This design was run with modified .lib files in place of the original ASAP7 PDK's. Gate delays, capacitances and power were changed (see the excerpt below), so these are not the results of the original ASAP7. The PDK's .lef, .gds and wire RC files are unchanged.

--- src/rtl/rv32i_fetch_stage_if.sv ---
// Fetch-stage boundary: instruction-memory port plus decode-side handshake.
// master = fetch stage, slave = decode / memory environment.
interface rv32i_fetch_stage_if;
  logic        stall;
  logic        jump_en_in;
  logic [31:0] jump_addr_in;
  logic [31:0] imem_addr;
  logic        imem_rd_en;
  logic [31:0] imem_data;
  logic [31:0] iw_out;
  logic [31:0] pc_out;
  logic        jump_en_out;
  logic        halted;
  logic        misalign;

  modport master (
    input  stall, jump_en_in, jump_addr_in, imem_data,
    output imem_addr, imem_rd_en, iw_out, pc_out, jump_en_out, halted, misalign
  );

  modport slave (
    output stall, jump_en_in, jump_addr_in, imem_data,
    input  imem_addr, imem_rd_en, iw_out, pc_out, jump_en_out, halted, misalign
  );
endinterface

--- src/rtl/rv32i_fetch_stage.sv ---
// RV32I instruction fetch: owns the PC, drives a 1-cycle-latency imem,
// absorbs stalls with a hold register, takes redirects and halts on EBREAK.
//
// state | meaning
// FILL  | no valid word returning from imem (after reset or redirect)
// RUN   | imem_data carries the word at pc_f2
// HALT  | EBREAK retired; fetch stopped until reset
module rv32i_fetch_stage #(
  parameter logic [31:0] RESET_PC  = 32'h0000_0000,
  parameter logic [31:0] NOP_IW    = 32'h0000_0013,
  parameter logic [31:0] EBREAK_IW = 32'h0010_0073
) (
  input  logic                clk,
  input  logic                reset,
  rv32i_fetch_stage_if.master bus
);

  typedef enum logic [1:0] {FILL, RUN, HALT} state_t;

  state_t      state;
  logic [31:0] pc_q;
  logic [31:0] pc_f2;
  logic        valid_f2;
  logic [31:0] hold_iw;
  logic        hold_valid;
  logic        jump_en_q;
  logic        halted_q;
  logic        misalign_q;
  logic [31:0] iw_cur;

  always_comb begin
    iw_cur = NOP_IW;
    if (halted_q)        iw_cur = NOP_IW;
    else if (hold_valid) iw_cur = hold_iw;
    else if (valid_f2)   iw_cur = bus.imem_data;
  end

  assign bus.iw_out      = iw_cur;
  assign bus.pc_out      = pc_f2;
  assign bus.imem_addr   = pc_q;
  assign bus.imem_rd_en  = ~halted_q;
  assign bus.jump_en_out = jump_en_q;
  assign bus.halted      = halted_q;
  assign bus.misalign    = misalign_q;

  always_ff @(posedge clk) begin
    if (reset) begin
      state      <= FILL;
      pc_q       <= RESET_PC;
      pc_f2      <= RESET_PC;
      valid_f2   <= 1'b0;
      hold_iw    <= NOP_IW;
      hold_valid <= 1'b0;
      jump_en_q  <= 1'b0;
      halted_q   <= 1'b0;
      misalign_q <= 1'b0;
    end else if (state != HALT && bus.jump_en_in) begin
      // redirect wins over stall; the target is force-aligned either way
      pc_q       <= {bus.jump_addr_in[31:2], 2'b00};
      valid_f2   <= 1'b0;
      hold_valid <= 1'b0;
      jump_en_q  <= 1'b1;
      state      <= FILL;
      if (bus.jump_addr_in[1:0] != 2'b00) misalign_q <= 1'b1;
    end else begin
      jump_en_q <= 1'b0;
      case (state)
        HALT: ;
        default: begin
          if (state == RUN && iw_cur == EBREAK_IW && !bus.stall) begin
            halted_q   <= 1'b1;
            hold_valid <= 1'b0;
            valid_f2   <= 1'b0;
            state      <= HALT;
          end else if (bus.stall) begin
            // memory keeps re-reading pc_q, so the word on show must be captured
            if (!hold_valid) begin
              hold_iw    <= iw_cur;
              hold_valid <= 1'b1;
            end
          end else begin
            hold_valid <= 1'b0;
            pc_f2      <= pc_q;
            valid_f2   <= 1'b1;
            pc_q       <= pc_q + 32'd4;
            state      <= RUN;
          end
        end
      endcase
    end
  end

endmodule

--- src/flat_wrapper.sv ---
// flat-port wrapper written by rule: the top's interface ports become plain ports
module rv32i_fetch_stage_flat 
#(
  parameter logic [31:0] RESET_PC  = 32'h0000_0000,
  parameter logic [31:0] NOP_IW    = 32'h0000_0013,
  parameter logic [31:0] EBREAK_IW = 32'h0010_0073
)
  (clk, reset, bus_stall, bus_jump_en_in, bus_jump_addr_in, bus_imem_data, bus_imem_addr, bus_imem_rd_en, bus_iw_out, bus_pc_out, bus_jump_en_out, bus_halted, bus_misalign);
  rv32i_fetch_stage_if bus_i ();
  input  logic clk;
  input  logic reset;
  input wire logic [$bits(bus_i.stall)-1:0] bus_stall;
  input wire logic [$bits(bus_i.jump_en_in)-1:0] bus_jump_en_in;
  input wire logic [$bits(bus_i.jump_addr_in)-1:0] bus_jump_addr_in;
  input wire logic [$bits(bus_i.imem_data)-1:0] bus_imem_data;
  output wire logic [$bits(bus_i.imem_addr)-1:0] bus_imem_addr;
  output wire logic [$bits(bus_i.imem_rd_en)-1:0] bus_imem_rd_en;
  output wire logic [$bits(bus_i.iw_out)-1:0] bus_iw_out;
  output wire logic [$bits(bus_i.pc_out)-1:0] bus_pc_out;
  output wire logic [$bits(bus_i.jump_en_out)-1:0] bus_jump_en_out;
  output wire logic [$bits(bus_i.halted)-1:0] bus_halted;
  output wire logic [$bits(bus_i.misalign)-1:0] bus_misalign;
  assign bus_i.stall = bus_stall;
  assign bus_i.jump_en_in = bus_jump_en_in;
  assign bus_i.jump_addr_in = bus_jump_addr_in;
  assign bus_i.imem_data = bus_imem_data;
  assign bus_imem_addr = bus_i.imem_addr;
  assign bus_imem_rd_en = bus_i.imem_rd_en;
  assign bus_iw_out = bus_i.iw_out;
  assign bus_pc_out = bus_i.pc_out;
  assign bus_jump_en_out = bus_i.jump_en_out;
  assign bus_halted = bus_i.halted;
  assign bus_misalign = bus_i.misalign;
  rv32i_fetch_stage #(.RESET_PC(RESET_PC), .NOP_IW(NOP_IW), .EBREAK_IW(EBREAK_IW)) u_core (.clk(clk), .reset(reset), .bus(bus_i));
endmodule
--- config.mk ---
export PLATFORM = asap7
export DESIGN_NAME = rv32i_fetch_stage_flat
export DESIGN_NICKNAME = d
export VERILOG_FILES = /design/src/rtl/rv32i_fetch_stage_if.sv /design/src/rtl/rv32i_fetch_stage.sv /design/src/flat_wrapper.sv
export SDC_FILE = /design/constraint.sdc
export NUM_CORES = 1
export LEC_CHECK = 0
export ABC_CLOCK_PERIOD_IN_PS = 445
export BC_NLDM_LIB_FILES = /design/modified/asap7sc7p5t_AO_RVT_FF_nldm_211120.lib /design/modified/asap7sc7p5t_INVBUF_RVT_FF_nldm_220122.lib /design/modified/asap7sc7p5t_OA_RVT_FF_nldm_211120.lib /design/modified/asap7sc7p5t_SIMPLE_RVT_FF_nldm_211120.lib /design/modified/asap7sc7p5t_SEQ_RVT_FF_nldm_220123.lib
export BUFFER_PORTS_ARGS = -buffer_cell BUFx2_ASAP7_75t_R
export CAP_MARGIN = 20
export CORE_ASPECT_RATIO = 1.75
export CORE_MARGIN = 1.2
export CORE_UTILIZATION = 50
export CORNER = BC
export CTS_CLUSTER_SIZE = 28
export DETAILED_ROUTE_END_ITERATION = 16
export PLACE_DENSITY = 0.79
export SETUP_SLACK_MARGIN = 10.0
export SLEW_MARGIN = 20
export SYNTH_ARGS = -nofsm -noshare
export SYNTH_HDL_FRONTEND = slang
export SYNTH_SLANG_ARGS = --single-unit
--- constraint.sdc ---
# times in ps, capacitances in fF
create_clock -name clk -period 445 [get_ports clk]
set_input_delay 44.5 -clock clk [delete_from_list [all_inputs] [get_ports clk]]
set_output_delay 44.5 -clock clk [all_outputs]
set_load 1 [all_outputs]
--- asap7_excerpts/config.mk ---
# Excerpt of asap7/config.mk
# A value set with ?= is a default, which the design's own settings replace.
export DONT_USE_CELLS          = *x1p*_ASAP7* *xp*_ASAP7*
export DONT_USE_CELLS          += SDF* ICG*
export PLACE_DENSITY ?= 0.60
export MIN_ROUTING_LAYER       ?= M2
export MIN_CLK_ROUTING_LAYER   ?= M4
export MAX_ROUTING_LAYER       ?= M7
--- asap7_excerpts/tech.lef ---
# Excerpt of asap7/lef/asap7_tech_1x_201209.lef
LAYER M1
  TYPE ROUTING ;
  DIRECTION VERTICAL ;
  PITCH 0.036 ;
  WIDTH 0.018 ;
END M1
LAYER M2
  TYPE ROUTING ;
  DIRECTION HORIZONTAL ;
  WIDTH 0.018 ;
  PITCH 0.045 0.036 ;
END M2
LAYER M3
  TYPE ROUTING ;
  DIRECTION VERTICAL ;
  PITCH 0.036 ;
  WIDTH 0.018 ;
END M3
LAYER M4
  TYPE ROUTING ;
  DIRECTION HORIZONTAL ;
  PITCH 0.048 ;
  WIDTH 0.024 ;
END M4
LAYER M5
  TYPE ROUTING ;
  DIRECTION VERTICAL ;
  PITCH 0.048 ;
  WIDTH 0.024 ;
END M5
LAYER M6
  TYPE ROUTING ;
  DIRECTION HORIZONTAL ;
  PITCH 0.064 ;
  WIDTH 0.032 ;
END M6
LAYER M7
  TYPE ROUTING ;
  DIRECTION VERTICAL ;
  PITCH 0.064 ;
  WIDTH 0.032 ;
  TYPE ROUTING ;
  DIRECTION VERTICAL ;
END M7
# Excerpt of asap7/lef/asap7sc7p5t_28_R_1x_220121a.lef
SITE asap7sc7p5t
  CLASS CORE ;
  SIZE 0.054 BY 0.270 ;
END asap7sc7p5t
--- asap7_excerpts/setRC.tcl ---
# Excerpt of asap7/setRC.tcl
# Resistance in kohm and capacitance in fF, per um of wire. Final timing uses extracted values instead.
set_layer_rc -layer M2 -resistance 4.62311E-02 -capacitance 1.84542E-01
set_layer_rc -layer M3 -resistance 3.63251E-02 -capacitance 1.53955E-01
set_layer_rc -layer M4 -resistance 2.03083E-02 -capacitance 1.89434E-01
set_layer_rc -layer M5 -resistance 1.93005E-02 -capacitance 1.71593E-01
set_layer_rc -layer M6 -resistance 1.18619E-02 -capacitance 1.76146E-01
set_layer_rc -layer M7 -resistance 1.25311E-02 -capacitance 1.47030E-01
set_wire_rc -signal -resistance 3.23151E-02 -capacitance 1.73323E-01
set_wire_rc -clock -resistance 5.13971E-02 -capacitance 1.44549E-01
--- asap7_excerpts/modified/cells.lib ---
/* Modified .lib (not the original ASAP7 values) */
/* An excerpt, not the whole library; the values are the modified ones that the flow read. It holds,
   for a selection of cell families, the type with the most total area after synthesis. It also
   covers part of the worst setup path after synthesis. Delay tables are given for some arcs of that
   path, cut to the rows and columns near its slews and loads. Further tables are examples, with
   their first few index points only. Units and nominal conditions, the same in each file, are given
   once. Everything else is left out. */
/* /design/modified/asap7sc7p5t_AO_RVT_FF_nldm_211120.lib (modified) */
library (asap7sc7p5t_AO_RVT_FF_nldm_211120) {
  delay_model : table_lookup;
  capacitive_load_unit (1,ff);
  leakage_power_unit : "1pW";
  time_unit : "1ps";
  voltage_unit : "1V";
  nom_voltage : 0.77;
  lu_table_template (delay_template_7x7_x1) {
    variable_1 : input_net_transition;
    variable_2 : total_output_net_capacitance;
  }
  power_lut_template (power_template_7x7_x1) {
    variable_1 : input_transition_time;
    variable_2 : total_output_net_capacitance;
  }
  cell (AO21x1_ASAP7_75t_R) {
    area : 0.08748;
    leakage_power () {
      value : 82.8353;
    }
    pin (Y) {
      direction : output;
      function : "(A1 * A2) + (B)";
      timing () {
        related_pin : "A1";
        timing_sense : positive_unate;
        timing_type : combinational;
        cell_fall (delay_template_7x7_x1) {
          index_1 ("20, 40");
          index_2 ("0.72, 1.44, 2.88");
          values ( \
            "28.6839, 32.0728, 37.9171", \
            "35.1648, 38.63, 44.642" \
          );
        }
      }
      internal_power () {
        related_pin : "B";
        when : "(!A1 * !A2)";
        rise_power (power_template_7x7_x1) {
          index_1 ("5, 10");
          index_2 ("0.72, 1.44");
          values ( \
            "0.134528, 0.140857", \
            "0.128069, 0.133276" \
          );
        }
      }
    }
    pin (A1) {
      direction : input;
      capacitance : 0.613808;
    }
    pin (A2) {
      direction : input;
      capacitance : 0.627831;
    }
    pin (B) {
      direction : input;
      capacitance : 0.628118;
    }
  }
}
/* /design/modified/asap7sc7p5t_INVBUF_RVT_FF_nldm_220122.lib (modified) */
library (asap7sc7p5t_INVBUF_RVT_FF_nldm_211120) {
  lu_table_template (delay_template_7x7_x1) {
    variable_1 : input_net_transition;
    variable_2 : total_output_net_capacitance;
  }
  cell (BUFx2_ASAP7_75t_R) {
    area : 0.0729;
    leakage_power () {
      value : 113.072;
    }
    pin (Y) {
      direction : output;
      function : "A";
    }
    pin (A) {
      direction : input;
      capacitance : 0.657828;
    }
  }
  cell (BUFx6f_ASAP7_75t_R) {
    area : 0.1458;
    pin (Y) {
      direction : output;
      function : "A";
      timing () {
        related_pin : "A";
        timing_sense : positive_unate;
        timing_type : combinational;
        cell_rise (delay_template_7x7_x1) {
          index_1 ("20, 40");
          index_2 ("5.76, 11.52");
          values ( \
            "29.7502, 34.8682", \
            "35.9121, 41.1584" \
          );
        }
      }
    }
    pin (A) {
      direction : input;
      capacitance : 1.5198;
    }
  }
  cell (INVx1_ASAP7_75t_R) {
    area : 0.04374;
    leakage_power () {
      value : 44.6842;
    }
    pin (Y) {
      direction : output;
      function : "!A";
      timing () {
        related_pin : "A";
        timing_sense : negative_unate;
        timing_type : combinational;
        cell_rise (delay_template_7x7_x1) {
          index_1 ("5, 10, 20");
          index_2 ("0.72, 1.44");
          values ( \
            "6.84692, 9.45037", \
            "8.79538, 11.6673", \
            "11.5528, 15.3676" \
          );
        }
      }
    }
    pin (A) {
      direction : input;
      capacitance : 0.567484;
    }
  }
}
/* /design/modified/asap7sc7p5t_OA_RVT_FF_nldm_211120.lib (modified) */
library (asap7sc7p5t_OA_RVT_FF_nldm_211120) {
  lu_table_template (delay_template_7x7_x1) {
    variable_1 : input_net_transition;
    variable_2 : total_output_net_capacitance;
  }
  power_lut_template (power_template_7x7_x1) {
    variable_1 : input_transition_time;
    variable_2 : total_output_net_capacitance;
  }
  cell (OA211x2_ASAP7_75t_R) {
    area : 0.11664;
    leakage_power () {
      value : 91.1921;
    }
    pin (Y) {
      direction : output;
      function : "(A1 * B * C) + (A2 * B * C)";
      internal_power () {
        related_pin : "C";
        when : "(!A1 * A2 * B)";
        rise_power (power_template_7x7_x1) {
          index_1 ("5, 10");
          index_2 ("1.44, 2.88");
          values ( \
            "0.333782, 0.342508", \
            "0.330687, 0.339117" \
          );
        }
      }
    }
    pin (A1) {
      direction : input;
      capacitance : 0.573636;
    }
    pin (A2) {
      direction : input;
      capacitance : 0.604644;
    }
    pin (B) {
      direction : input;
      capacitance : 0.463238;
    }
    pin (C) {
      direction : input;
      capacitance : 0.474097;
    }
  }
  cell (OA31x2_ASAP7_75t_R) {
    area : 0.2187;
    pin (Y) {
      direction : output;
      function : "(A1 * B1) + (A2 * B1) + (A3 * B1)";
      timing () {
        related_pin : "A2";
        timing_sense : positive_unate;
        timing_type : combinational;
        cell_rise (delay_template_7x7_x1) {
          index_1 ("10, 20");
          index_2 ("1.44, 2.88");
          values ( \
            "32.7964, 37.1302", \
            "37.4727, 41.7515" \
          );
        }
      }
    }
    pin (A1) {
      direction : input;
      capacitance : 1.03547;
    }
    pin (A2) {
      direction : input;
      capacitance : 1.04004;
    }
    pin (A3) {
      direction : input;
      capacitance : 1.22821;
    }
    pin (B1) {
      direction : input;
      capacitance : 0.589534;
    }
  }
}
/* /design/modified/asap7sc7p5t_SIMPLE_RVT_FF_nldm_211120.lib (modified) */
library (asap7sc7p5t_SIMPLE_RVT_FF_nldm_250407) {
  lu_table_template (delay_template_7x7) {
    variable_1 : input_net_transition;
    variable_2 : total_output_net_capacitance;
  }
  cell (AND2x2_ASAP7_75t_R) {
    area : 0.08748;
    cell_leakage_power : 126.118;
    leakage_power () {
      value : 126.118;
    }
    pin (Y) {
      direction : output;
      function : "(A * B)";
    }
    pin (A) {
      direction : input;
      capacitance : 0.503319;
    }
    pin (B) {
      direction : input;
      capacitance : 0.51354;
    }
  }
  cell (AND4x1_ASAP7_75t_R) {
    area : 0.10206;
    pin (Y) {
      direction : output;
      function : "(A * B * C * D)";
      timing () {
        related_pin : "B";
        timing_sense : positive_unate;
        timing_type : combinational;
        cell_rise (delay_template_7x7) {
          index_1 ("20, 40, 80");
          index_2 ("0.72, 1.44, 2.88, 5.76");
          values ( \
            "42.2546, 47.4956, 56.2904, 71.5613", \
            "47.9008, 53.2927, 62.2764, 77.85", \
            "56.3463, 61.8569, 70.9269, 86.5102" \
          );
        }
      }
    }
    pin (A) {
      direction : input;
      capacitance : 0.585255;
    }
    pin (B) {
      direction : input;
      capacitance : 0.546335;
    }
    pin (C) {
      direction : input;
      capacitance : 0.544779;
    }
    pin (D) {
      direction : input;
      capacitance : 0.56075;
    }
  }
  cell (NAND2x1_ASAP7_75t_R) {
    area : 0.08748;
    cell_leakage_power : 77.4042;
    leakage_power () {
      value : 77.4042;
    }
    pin (Y) {
      direction : output;
      function : "(!A) + (!B)";
      timing () {
        related_pin : "A";
        timing_sense : negative_unate;
        timing_type : combinational;
        cell_rise (delay_template_7x7) {
          index_1 ("5, 10");
          index_2 ("0.72, 1.44, 2.88");
          values ( \
            "8.29779, 10.4402, 14.6048", \
            "10.0516, 12.2068, 16.3997" \
          );
        }
      }
    }
    pin (A) {
      direction : input;
      capacitance : 0.863184;
    }
    pin (B) {
      direction : input;
      capacitance : 0.86444;
    }
  }
  cell (NOR2x1_ASAP7_75t_R) {
    area : 0.08748;
    cell_leakage_power : 52.7538;
    leakage_power () {
      value : 52.7538;
    }
    pin (Y) {
      direction : output;
      function : "(!A * !B)";
      timing () {
        related_pin : "A";
        timing_sense : negative_unate;
        timing_type : combinational;
        cell_rise (delay_template_7x7) {
          index_1 ("5, 10");
          index_2 ("0.72, 1.44");
          values ( \
            "8.58054, 10.9695", \
            "10.1218, 12.587" \
          );
        }
      }
    }
    pin (A) {
      direction : input;
      capacitance : 0.91513;
    }
    pin (B) {
      direction : input;
      capacitance : 0.92752;
    }
  }
  cell (OR3x1_ASAP7_75t_R) {
    area : 0.08748;
    cell_leakage_power : 74.9909;
    leakage_power () {
      value : 74.9909;
    }
    pin (Y) {
      direction : output;
      function : "(A) + (B) + (C)";
    }
    pin (A) {
      direction : input;
      capacitance : 0.607936;
    }
    pin (B) {
      direction : input;
      capacitance : 0.570264;
    }
    pin (C) {
      direction : input;
      capacitance : 0.601029;
    }
  }
  cell (OR4x1_ASAP7_75t_R) {
    area : 0.10206;
    pin (Y) {
      direction : output;
      function : "(A) + (B) + (C) + (D)";
      timing () {
        related_pin : "D";
        timing_sense : positive_unate;
        timing_type : combinational;
        cell_fall (delay_template_7x7) {
          index_1 ("10, 20");
          index_2 ("1.44, 2.88");
          values ( \
            "40.5157, 47.0515", \
            "42.6203, 49.1558" \
          );
        }
      }
    }
    pin (A) {
      direction : input;
      capacitance : 0.610945;
    }
    pin (B) {
      direction : input;
      capacitance : 0.57069;
    }
    pin (C) {
      direction : input;
      capacitance : 0.569471;
    }
    pin (D) {
      direction : input;
      capacitance : 0.586312;
    }
  }
  cell (TIELOx1_ASAP7_75t_R) {
    area : 0.04374;
    cell_leakage_power : 1.84583;
    leakage_power () {
      value : 1.84583;
    }
    pin (L) {
      direction : output;
      function : "0";
    }
  }
  cell (XNOR2x2_ASAP7_75t_R) {
    area : 0.16038;
    cell_leakage_power : 231.548;
    leakage_power () {
      value : 231.548;
    }
    pin (Y) {
      direction : output;
      function : "(A * B) + (!A * !B)";
      timing () {
        related_pin : "A";
        timing_sense : non_unate;
        timing_type : combinational;
        cell_rise (delay_template_7x7) {
          index_1 ("5, 10");
          index_2 ("1.44, 2.88, 5.76");
          values ( \
            "29.6515, 32.8939, 38.7151", \
            "31.3037, 34.5538, 40.3692" \
          );
        }
      }
    }
    pin (A) {
      direction : input;
      capacitance : 0.963194;
    }
    pin (B) {
      direction : input;
      capacitance : 0.902763;
    }
  }
}
/* /design/modified/asap7sc7p5t_SEQ_RVT_FF_nldm_220123.lib (modified) */
library (asap7sc7p5t_SEQ_RVT_FF_nldm_220123) {
  lu_table_template (delay_template_7x7) {
    variable_1 : input_net_transition;
    variable_2 : total_output_net_capacitance;
  }
  power_lut_template (passive_power_template_7x1) {
    variable_1 : input_transition_time;
  }
  cell (DFFHQNx1_ASAP7_75t_R) {
    area : 0.2916;
    leakage_power () {
      value : 239.61;
    }
    pin (QN) {
      direction : output;
      function : "IQN";
      timing () {
        related_pin : "CLK";
        timing_sense : non_unate;
        timing_type : rising_edge;
        cell_fall (delay_template_7x7) {
          index_1 ("5, 10");
          index_2 ("5.76, 11.52");
          values ( \
            "76.1425, 98.4567", \
            "78.4505, 100.743" \
          );
        }
      }
    }
    pin (CLK) {
      direction : input;
      capacitance : 0.480249;
      internal_power () {
        when : "(!D * !QN)";
        fall_power (passive_power_template_7x1) {
          index_1 ("5, 10, 20");
          values ( \
            "0.890524, 0.883336, 0.876938" \
          );
        }
      }
    }
    pin (D) {
      direction : input;
      capacitance : 0.571642;
    }
    ff (IQN,IQNN) {
      clocked_on : "CLK";
      next_state : "!D";
    }
  }
}
# results with the modified .lib
# --- Word-level counts from Yosys, hierarchy flattened ---
# Index checks and enable logic that the tools add are counted.
totals:
  reg_bits: 103
  inputBits: 68
  output_inout_bits: 100
  word_cells: 52
classes:
  addsub: 1
  eq_ne: 8
  muxes: 14
  bitwise_logic: 6
  n_reduce_logical: 13
op_table:
  columns: ["operator", "n"]
  rows:
  - ["32-bit two-way mux", 7]
  - ["32-bit by 3-bit adder with 32-bit output, second input constant", 1]
  - ["32-bit by 21-bit == test with 1-bit output, second input constant", 1]
  - ["3-bit AND reduction", 3]
  - ["2-bit by 1-bit inequality test with 1-bit output, second input constant", 4]
  - ["1-bit NOT", 6]
  - ["1-bit two-way mux", 5]
  - ["5-bit AND reduction", 1]
  - ["2-bit two-way mux", 2]
  - ["2-bit AND reduction", 2]
  - ["4-bit AND reduction", 1]
  - ["1-bit logical AND", 3]
  - ["2-bit by 1-bit == test with 1-bit output, second input constant", 1]
  - ["2-bit == test, second input constant", 1]
  - ["2-bit inequality test, second input constant", 1]
  - ["2-bit nonzero test", 1]
  - ["2-bit OR reduction", 1]
  - ["1-bit zero test", 1]

# --- Longest topological paths before layout ---
depth:
  depth_word: 9
  depth_mapped: 11
  ltp_nobuf: 8

# --- Least setup slack after synthesis ---
# OpenSTA, ideal clock, no wires.
synth_path:
  path_kind: "reg-to-reg"
  from: "register u_core.hold_valid"
  to: "register u_core.pc_q[14] (netlist: u_core.bus.imem_addr[14])"
  setup_time_ps: 22.2
  arrival_time_ps: 445.4
  t_required_ps: 422.8
  setup_slack_ps: -22.6
  stages_incl_launch_ff: 11
  path_buffers: 3
  synth_period_minus_slack_ps: 467.6
  path_cell_list: "DFFHQNx1 BUFx6f AO21x1 OR4x1 AOI221x1 AND5x1 AND4x1 BUFx3 BUFx6f OA21x2 OA31x2"
synth_via:
  elab_chain_cells: 7
synth_lines:
  columns: ["element", "line_no", "text"]
  rows:
  - ["from (decl)", "rv32i_fetch_stage.sv:25", "logic hold_valid;"]
  - ["from (signal assigned)", "rv32i_fetch_stage.sv:53", "hold_valid <= 1'b0;"]
  - ["from (signal assigned)", "rv32i_fetch_stage.sv:61", "hold_valid <= 1'b0;"]
  - ["from (signal assigned)", "rv32i_fetch_stage.sv:72", "hold_valid <= 1'b0;"]
  - ["32-bit two-way mux", "rv32i_fetch_stage.sv:34", "else if (hold_valid) iw_cur = hold_iw;"]
  - ["32-bit two-way mux", "rv32i_fetch_stage.sv:33", "if (halted_q) iw_cur = NOP_IW;"]
  - ["32-bit by 21-bit == test with 1-bit output", "rv32i_fetch_stage.sv:70", "if (state == RUN && iw_cur == EBREAK_IW && !bus.stall) begin"]
  - ["1-bit logical AND (2 in a row)", "rv32i_fetch_stage.sv:70", null]
  - ["2-bit by 1-bit inequality test with 1-bit output (no source line)", null, null]
  - ["3-bit AND reduction (no source line)", null, null]
  - ["to (signal assigned)", "rv32i_fetch_stage.sv:59", "pc_q <= {bus.jump_addr_in[31:2], 2'b00};"]
  - ["to (signal assigned)", "rv32i_fetch_stage.sv:85", "pc_q <= pc_q + 32'd4;"]
  - ["to (decl)", "rv32i_fetch_stage.sv:21", "logic [31:0] pc_q;"]
# No other way between the ends.
# A chain may end at the register's enable or synchronous reset.

# --- Worst setup path in the final report ---
layout_path:
  from: "register u_core.hold_valid"
  to: "register u_core.pc_f2[8] (netlist: u_core.bus.pc_out[8])"
layout_via:
  elab_chain_cells: 7
layout_lines:
  columns: ["element", "line_no", "text"]
  rows:
  - ["32-bit two-way mux", "rv32i_fetch_stage.sv:34", null]
  - ["32-bit two-way mux", "rv32i_fetch_stage.sv:33", null]
  - ["32-bit by 21-bit == test with 1-bit output", "rv32i_fetch_stage.sv:70", null]
  - ["1-bit logical AND (2 in a row)", "rv32i_fetch_stage.sv:70", null]
  - ["1-bit NOT (no source line)", null, null]
  - ["4-bit AND reduction (no source line)", null, null]
  - ["to (signal assigned)", "rv32i_fetch_stage.sv:83", "pc_f2 <= pc_q;"]
  - ["to (decl)", "rv32i_fetch_stage.sv:22", "logic [31:0] pc_f2;"]
# No other way between the ends.

# --- The excerpt's cells in the synthesized netlist ---
synth_cell_usage:
  columns: ["cell_type", "n", "area_um2"]
  rows:
  - ["DFFHQNx1", 98, 28.577]
  - ["OA211x2", 81, 9.448]
  - ["AO21x1", 64, 5.599]
  - ["INVx1", 108, 4.724]
  - ["NAND2x1", 54, 4.724]
  - ["BUFx2", 51, 3.718]
  - ["OR3x1", 35, 3.062]
  - ["AND2x2", 30, 2.624]
  - ["NOR2x1", 25, 2.187]
  - ["OR4x1", 17, 1.735]
  - ["BUFx6f", 7, 1.021]
  - ["AND4x1", 5, 0.510]
  - ["XNOR2x2", 3, 0.481]
  - ["OA31x2", 2, 0.437]
  - ["TIELOx1", 1, 0.044]
  - ["types not in the excerpt (22)", 146, 17.700]
  - ["total", 727, 86.591]

# --- Worst setup path after synthesis, arc by arc ---
# OpenSTA, ideal clock, no wires.
synth_path_start:
  path_kind: "reg-to-reg"
  launch_clock_arrival_ps: 0.0
synth_arcs:
  columns: ["cell_type", "pins", "edge_in_out", "in_slew_ps", "fanout", "load_cap_fF", "arc_delay_ps"]
  rows:
  - ["DFFHQNx1", "CLK->QN", "rise->fall", 0.0, 7, 5.81, 74.0]
  - ["BUFx6f", "A->Y", "fall->fall", 58.0, 10, 7.80, 46.4]
  - ["AO21x1", "A1->Y", "fall->fall", 20.6, 1, 0.59, 28.3]
  - ["OR4x1", "D->Y", "fall->fall", 10.6, 2, 1.47, 40.8]
  - ["AOI221x1", "C->Y", "fall->rise", 19.8, 1, 0.50, 18.4]
  - ["AND5x1", "E->Y", "rise->rise", 23.5, 1, 0.55, 56.0]
  - ["AND4x1", "B->Y", "rise->rise", 20.9, 2, 1.48, 48.0]
  - ["BUFx3", "A->Y", "rise->rise", 27.4, 10, 6.86, 39.8]
  - ["BUFx6f", "A->Y", "rise->rise", 30.1, 10, 6.44, 33.5]
  - ["OA21x2", "A2->Y", "rise->rise", 18.3, 1, 1.02, 28.6]
  - ["OA31x2", "A2->Y", "rise->rise", 13.3, 1, 0.57, 31.7]
synth_path_end:
  arrival_time_ps: 445.4
  t_required_ps: 422.8
  setup_slack_ps: -22.6

# results with the modified .lib
==> key figures <==
Synth
  • Yosys warns: 1
  • Post-synthesis sequential area ratio: 0.3300
  • Post-synth top cells: 108 x INVx1, 98 x DFFHQNx1, 81 x OA211x2
  • Synth area leaders: DFFHQNx1 33%, OA211x2 11%, AO21x1 6.5%, INVx1 5.5%, NAND2x1 5.5%
  • Synth Cell Area: between 80 and 90 sq um
  • Most used DFF post-synth: DFFHQNx1
  • Seq cells post-synth: between 90 and 100
  • Async SR Flop Fraction: 0
  • Synth cell types: 37
  • Most numerous cell in the Yosys netlist: INVx1
  • Syn avg cell area: roughly 0.12 sq um
  • Synth area leader: DFFHQNx1
  • Share of the synthesized area in the top cell type: 0.3300
  • Syn Inst Count: between 700 and 800

Floorplanning
  • Die height: around 20 um
  • Die X: 12.35 um
  • FP Rows: 63
  • Num ports: between 150 and 200
  • Starting Density: 0.5151
  • Die area: around 240 sq um
  • Core area: around 170 sq um

Worst setup path
  • CP max FO: 23
  • CP cell instances: BUFx4f, AO21x1, OR4x1, AO221x1, OR5x1, OR4x2, NAND2x1, BUFx6f, OA211x2
  • Worst path depth: 9
  • WP data arrival: approximately 550 ps
  • CP endpoint kind: flip-flop
  • Critical Path Start Type: flip-flop
  • Path depth of the worst reg2reg path: 9
  • Max incr delay on CP: about 81 ps
  • Critical Path RT: between 500 and 600 ps
  • Largest delay share family, worst path: simple AND/OR/NAND/NOR gates
  • Setup CP Type: reg2reg
  • Slowest-stage cell, CP: DFFHQNx2
  • Worst Path Buf+Inv: 2

Timing
  • Worst-margin pin slew: approximately 200 ps
  • Max Slew Vio Count: 0
  • Final hold vios: 0
  • F_max: ~2100 MHz
  • Final setup vio count: 60
  • Final setup margin: -23.19 ps
  • Rel. slew slack: 0.3892
  • Min Tclk post-route: 468.2 ps
  • Period utilization: 1.052
  • RSZ-0062 raised after global routing: true
  • Skew final: approximately 7.6 ps
  • Setup TNS: -927.7 ps

Final layout
  • Fillers: 932
  • Layout cell share with drive strength beyond 1: 0.4613
  • Area grow syn2layout: 23.64%
  • Final instance area: roughly 110 sq um
  • Reg area: 28.59 sq um
  • Area of the multi-input gates: between 40 and 50 sq um
  • Final nets: 993
  • # diodes: 0

Clock network
  • Worst-skew pair later-pin latency: around 95 ps
  • CTS tree: done
  • CTS Root Buffer Type: BUFx4
  • H-tree depth: 3
  • Num Clock Sinks: 98
  • CTS Buf Count: 9
  • Worst-case clock buffer depth: 2
  • Reg clk slew, reported paths: ~39 ps

Drt
  • Number of remaining DRC errors: 0
  • Initial DRC Count: roughly 120
  • Routed WL: 2220 um
  • Drt pass-1 iters: 4
  • Wirelength per Cell: around 2.1 um
  • Via count: about 7500
  • Post-DRT Antenna Nets: 0
  • Vias per cell: between 7 and 8

Global routing
  • Largest net degree at the start of global routing: 42
  • First-pass GRT wire length: ~3500 um
  • Vias in the first global route: approximately 7200
  • Total grt overflow: 0
  • GRT Total Usage: 0.1092

Placement
  • Post-DP Area: a little over 100 sq um
  • Gpl congestion: just under 0.6
  • Pre-CTS WS: -34.93 ps
  • Port-buffer cells: roughly 160
  • Hpwl dp: 1672 um

Hold path
  • Hold crit path type: in2reg
  • Hold-critical path depth: 4

Power
  • Pwr Density: approximately 8000 mW/mm^2
  • Peak VDD IR: between 3000 and 4000 uV
  • Leak pwr: approximately 85 nW

Flow run
  • Max Cap Violations: 0

Outcome
  • Status: finished with violations
  • Failing checks: setup timing
==> what timing repair did <==
| action | in CTS | in global routing |
|---|---|---|
| endpoints found under the hold margin | 20 | 1 |
| hold buffers | 21 | 1 |
| gates resized for setup | 12 | 0 |
| gates cloned | 2 | 0 |
| endpoints found under the setup margin | 63 | 71 |
| setup buffers | 3 | 0 |
| pin swaps | 1 | 0 |
==> power breakdown <==
part / switching (W) / internal [W]
sequential: 0.0000167 / 0.000439
clock: 0.000118 / 0.0000695
combinational: 0.0000933 / 0.000117
total: 0.000228 / 0.000626
==> layer usage <==
metal,vias up,global-route usage,routed length (um)
M1,2927,-,-
M2,3974,0.2108,732
M3,458,0.2436,1170
M4,96,0.03237,202
M5,0,0.04010,114
M6,0,0,0
M7,-,0,0
==> per-stage QoR <==
step,util,total power [W],hold WS [ps],cells
after CTS,0.6365,0.0008542,0.2453,1055
after floorplan,-,0.0006153,55.23,730
final,0.6369,0.0008540,4.245,1056
after global placement,0.6104,0.0006735,72.70,1013
after global routing,0.6369,0.0008742,0.2194,1056
after detailed placement,0.6104,0.0006747,72.73,1013
==> placed cells by master, fill, tap and decap left out, drive strengths merged <==
| master | netlist | routed |
|---|---|---|
| NOR3 | 2 | 2 |
| INV | 110 | 114 |
| AO221 | 5 | 5 |
| AOI221 | 3 | 3 |
| NOR2 | 25 | 25 |
| AND4 | 5 | 5 |
| AND5 | 4 | 4 |
| AO22 | 11 | 11 |
| OR4 | 17 | 17 |
| AO31 | 5 | 5 |
| AOI21 | 7 | 7 |
| OA21 | 17 | 17 |
| AO32 | 8 | 8 |
| XNOR2 | 3 | 3 |
| AO211 | 1 | 1 |
| OA31 | 2 | 2 |
| BUF | 66 | 260 |
| AND3 | 14 | 14 |
| OR2 | 14 | 14 |
| AOI211 | 4 | 4 |
| AO21 | 64 | 64 |
| OR5 | 10 | 10 |
| AND2 | 31 | 31 |
| NAND2 | 54 | 54 |
| TIELO | 1 | 4 |
| OAI21 | 15 | 15 |
| OA211 | 81 | 81 |
| OR3 | 35 | 35 |
| DFFHQN | 98 | 98 |
| CKINVDC | 0 | 2 |
| AOI22 | 8 | 8 |
| OAI22 | 6 | 6 |
| AO33 | 1 | 1 |
==> worst reg2reg max path: stages, from the launching register on <==
cell,delay [ps]
DFFHQNx2,81
BUFx4f,38
AO21x1,26
OR4x1,41
AO221x1,41
OR5x1,46
OR4x2,60
NAND2x1,28
BUFx6f,42
OA211x2,48
==> state kept, by name, summed over array words and instances, names as in the netlist <==
register                flops
u_core.bus.imem_addr       30
u_core.bus.halted           1
u_core.bus.pc_out          30
u_core.hold_iw             32
u_core.bus.misalign         1
u_core.bus.jump_en_out      1
u_core.state                2
u_core.hold_valid           1
==> logic make-up (layout without fill, tap and decap cells) <==
group / after synthesis / in the layout / synth area share
AO/OA/AOI/OAI: 238 / 238 / 0.3209
XOR/XNOR: 3 / 3 / 0.005556
buffers and inverters: 176 / 376 / 0.1190
other: 1 / 4 / 0.0005051
AND/OR/NAND/NOR: 211 / 211 / 0.2239
flip-flops: 98 / 98 / 0.3300
==> path summary, 6_finish.rpt <==
path / start / end / slack (ps)
max: u_core.hold_valid / u_core.bus.pc_out[8] / -23
min: bus_jump_addr_in[28] / u_core.bus.imem_addr[28] / 4
max reg2reg: u_core.hold_valid / u_core.bus.pc_out[8] / -23
min reg2reg: u_core.bus.misalign / u_core.bus.misalign / 77
==> final cells by class <==
cell class                 count  area share
sequential                    98      0.2671
tie                            4    0.001634
clock buffer                  10     0.01021
inverter                     110     0.04535
timing repair buffer         250      0.1862
tap                          126     0.03432
clock inverter                 6    0.008852
multi-input combinational    452      0.4464
Note: power is estimated with default switching activity, not from simulation.
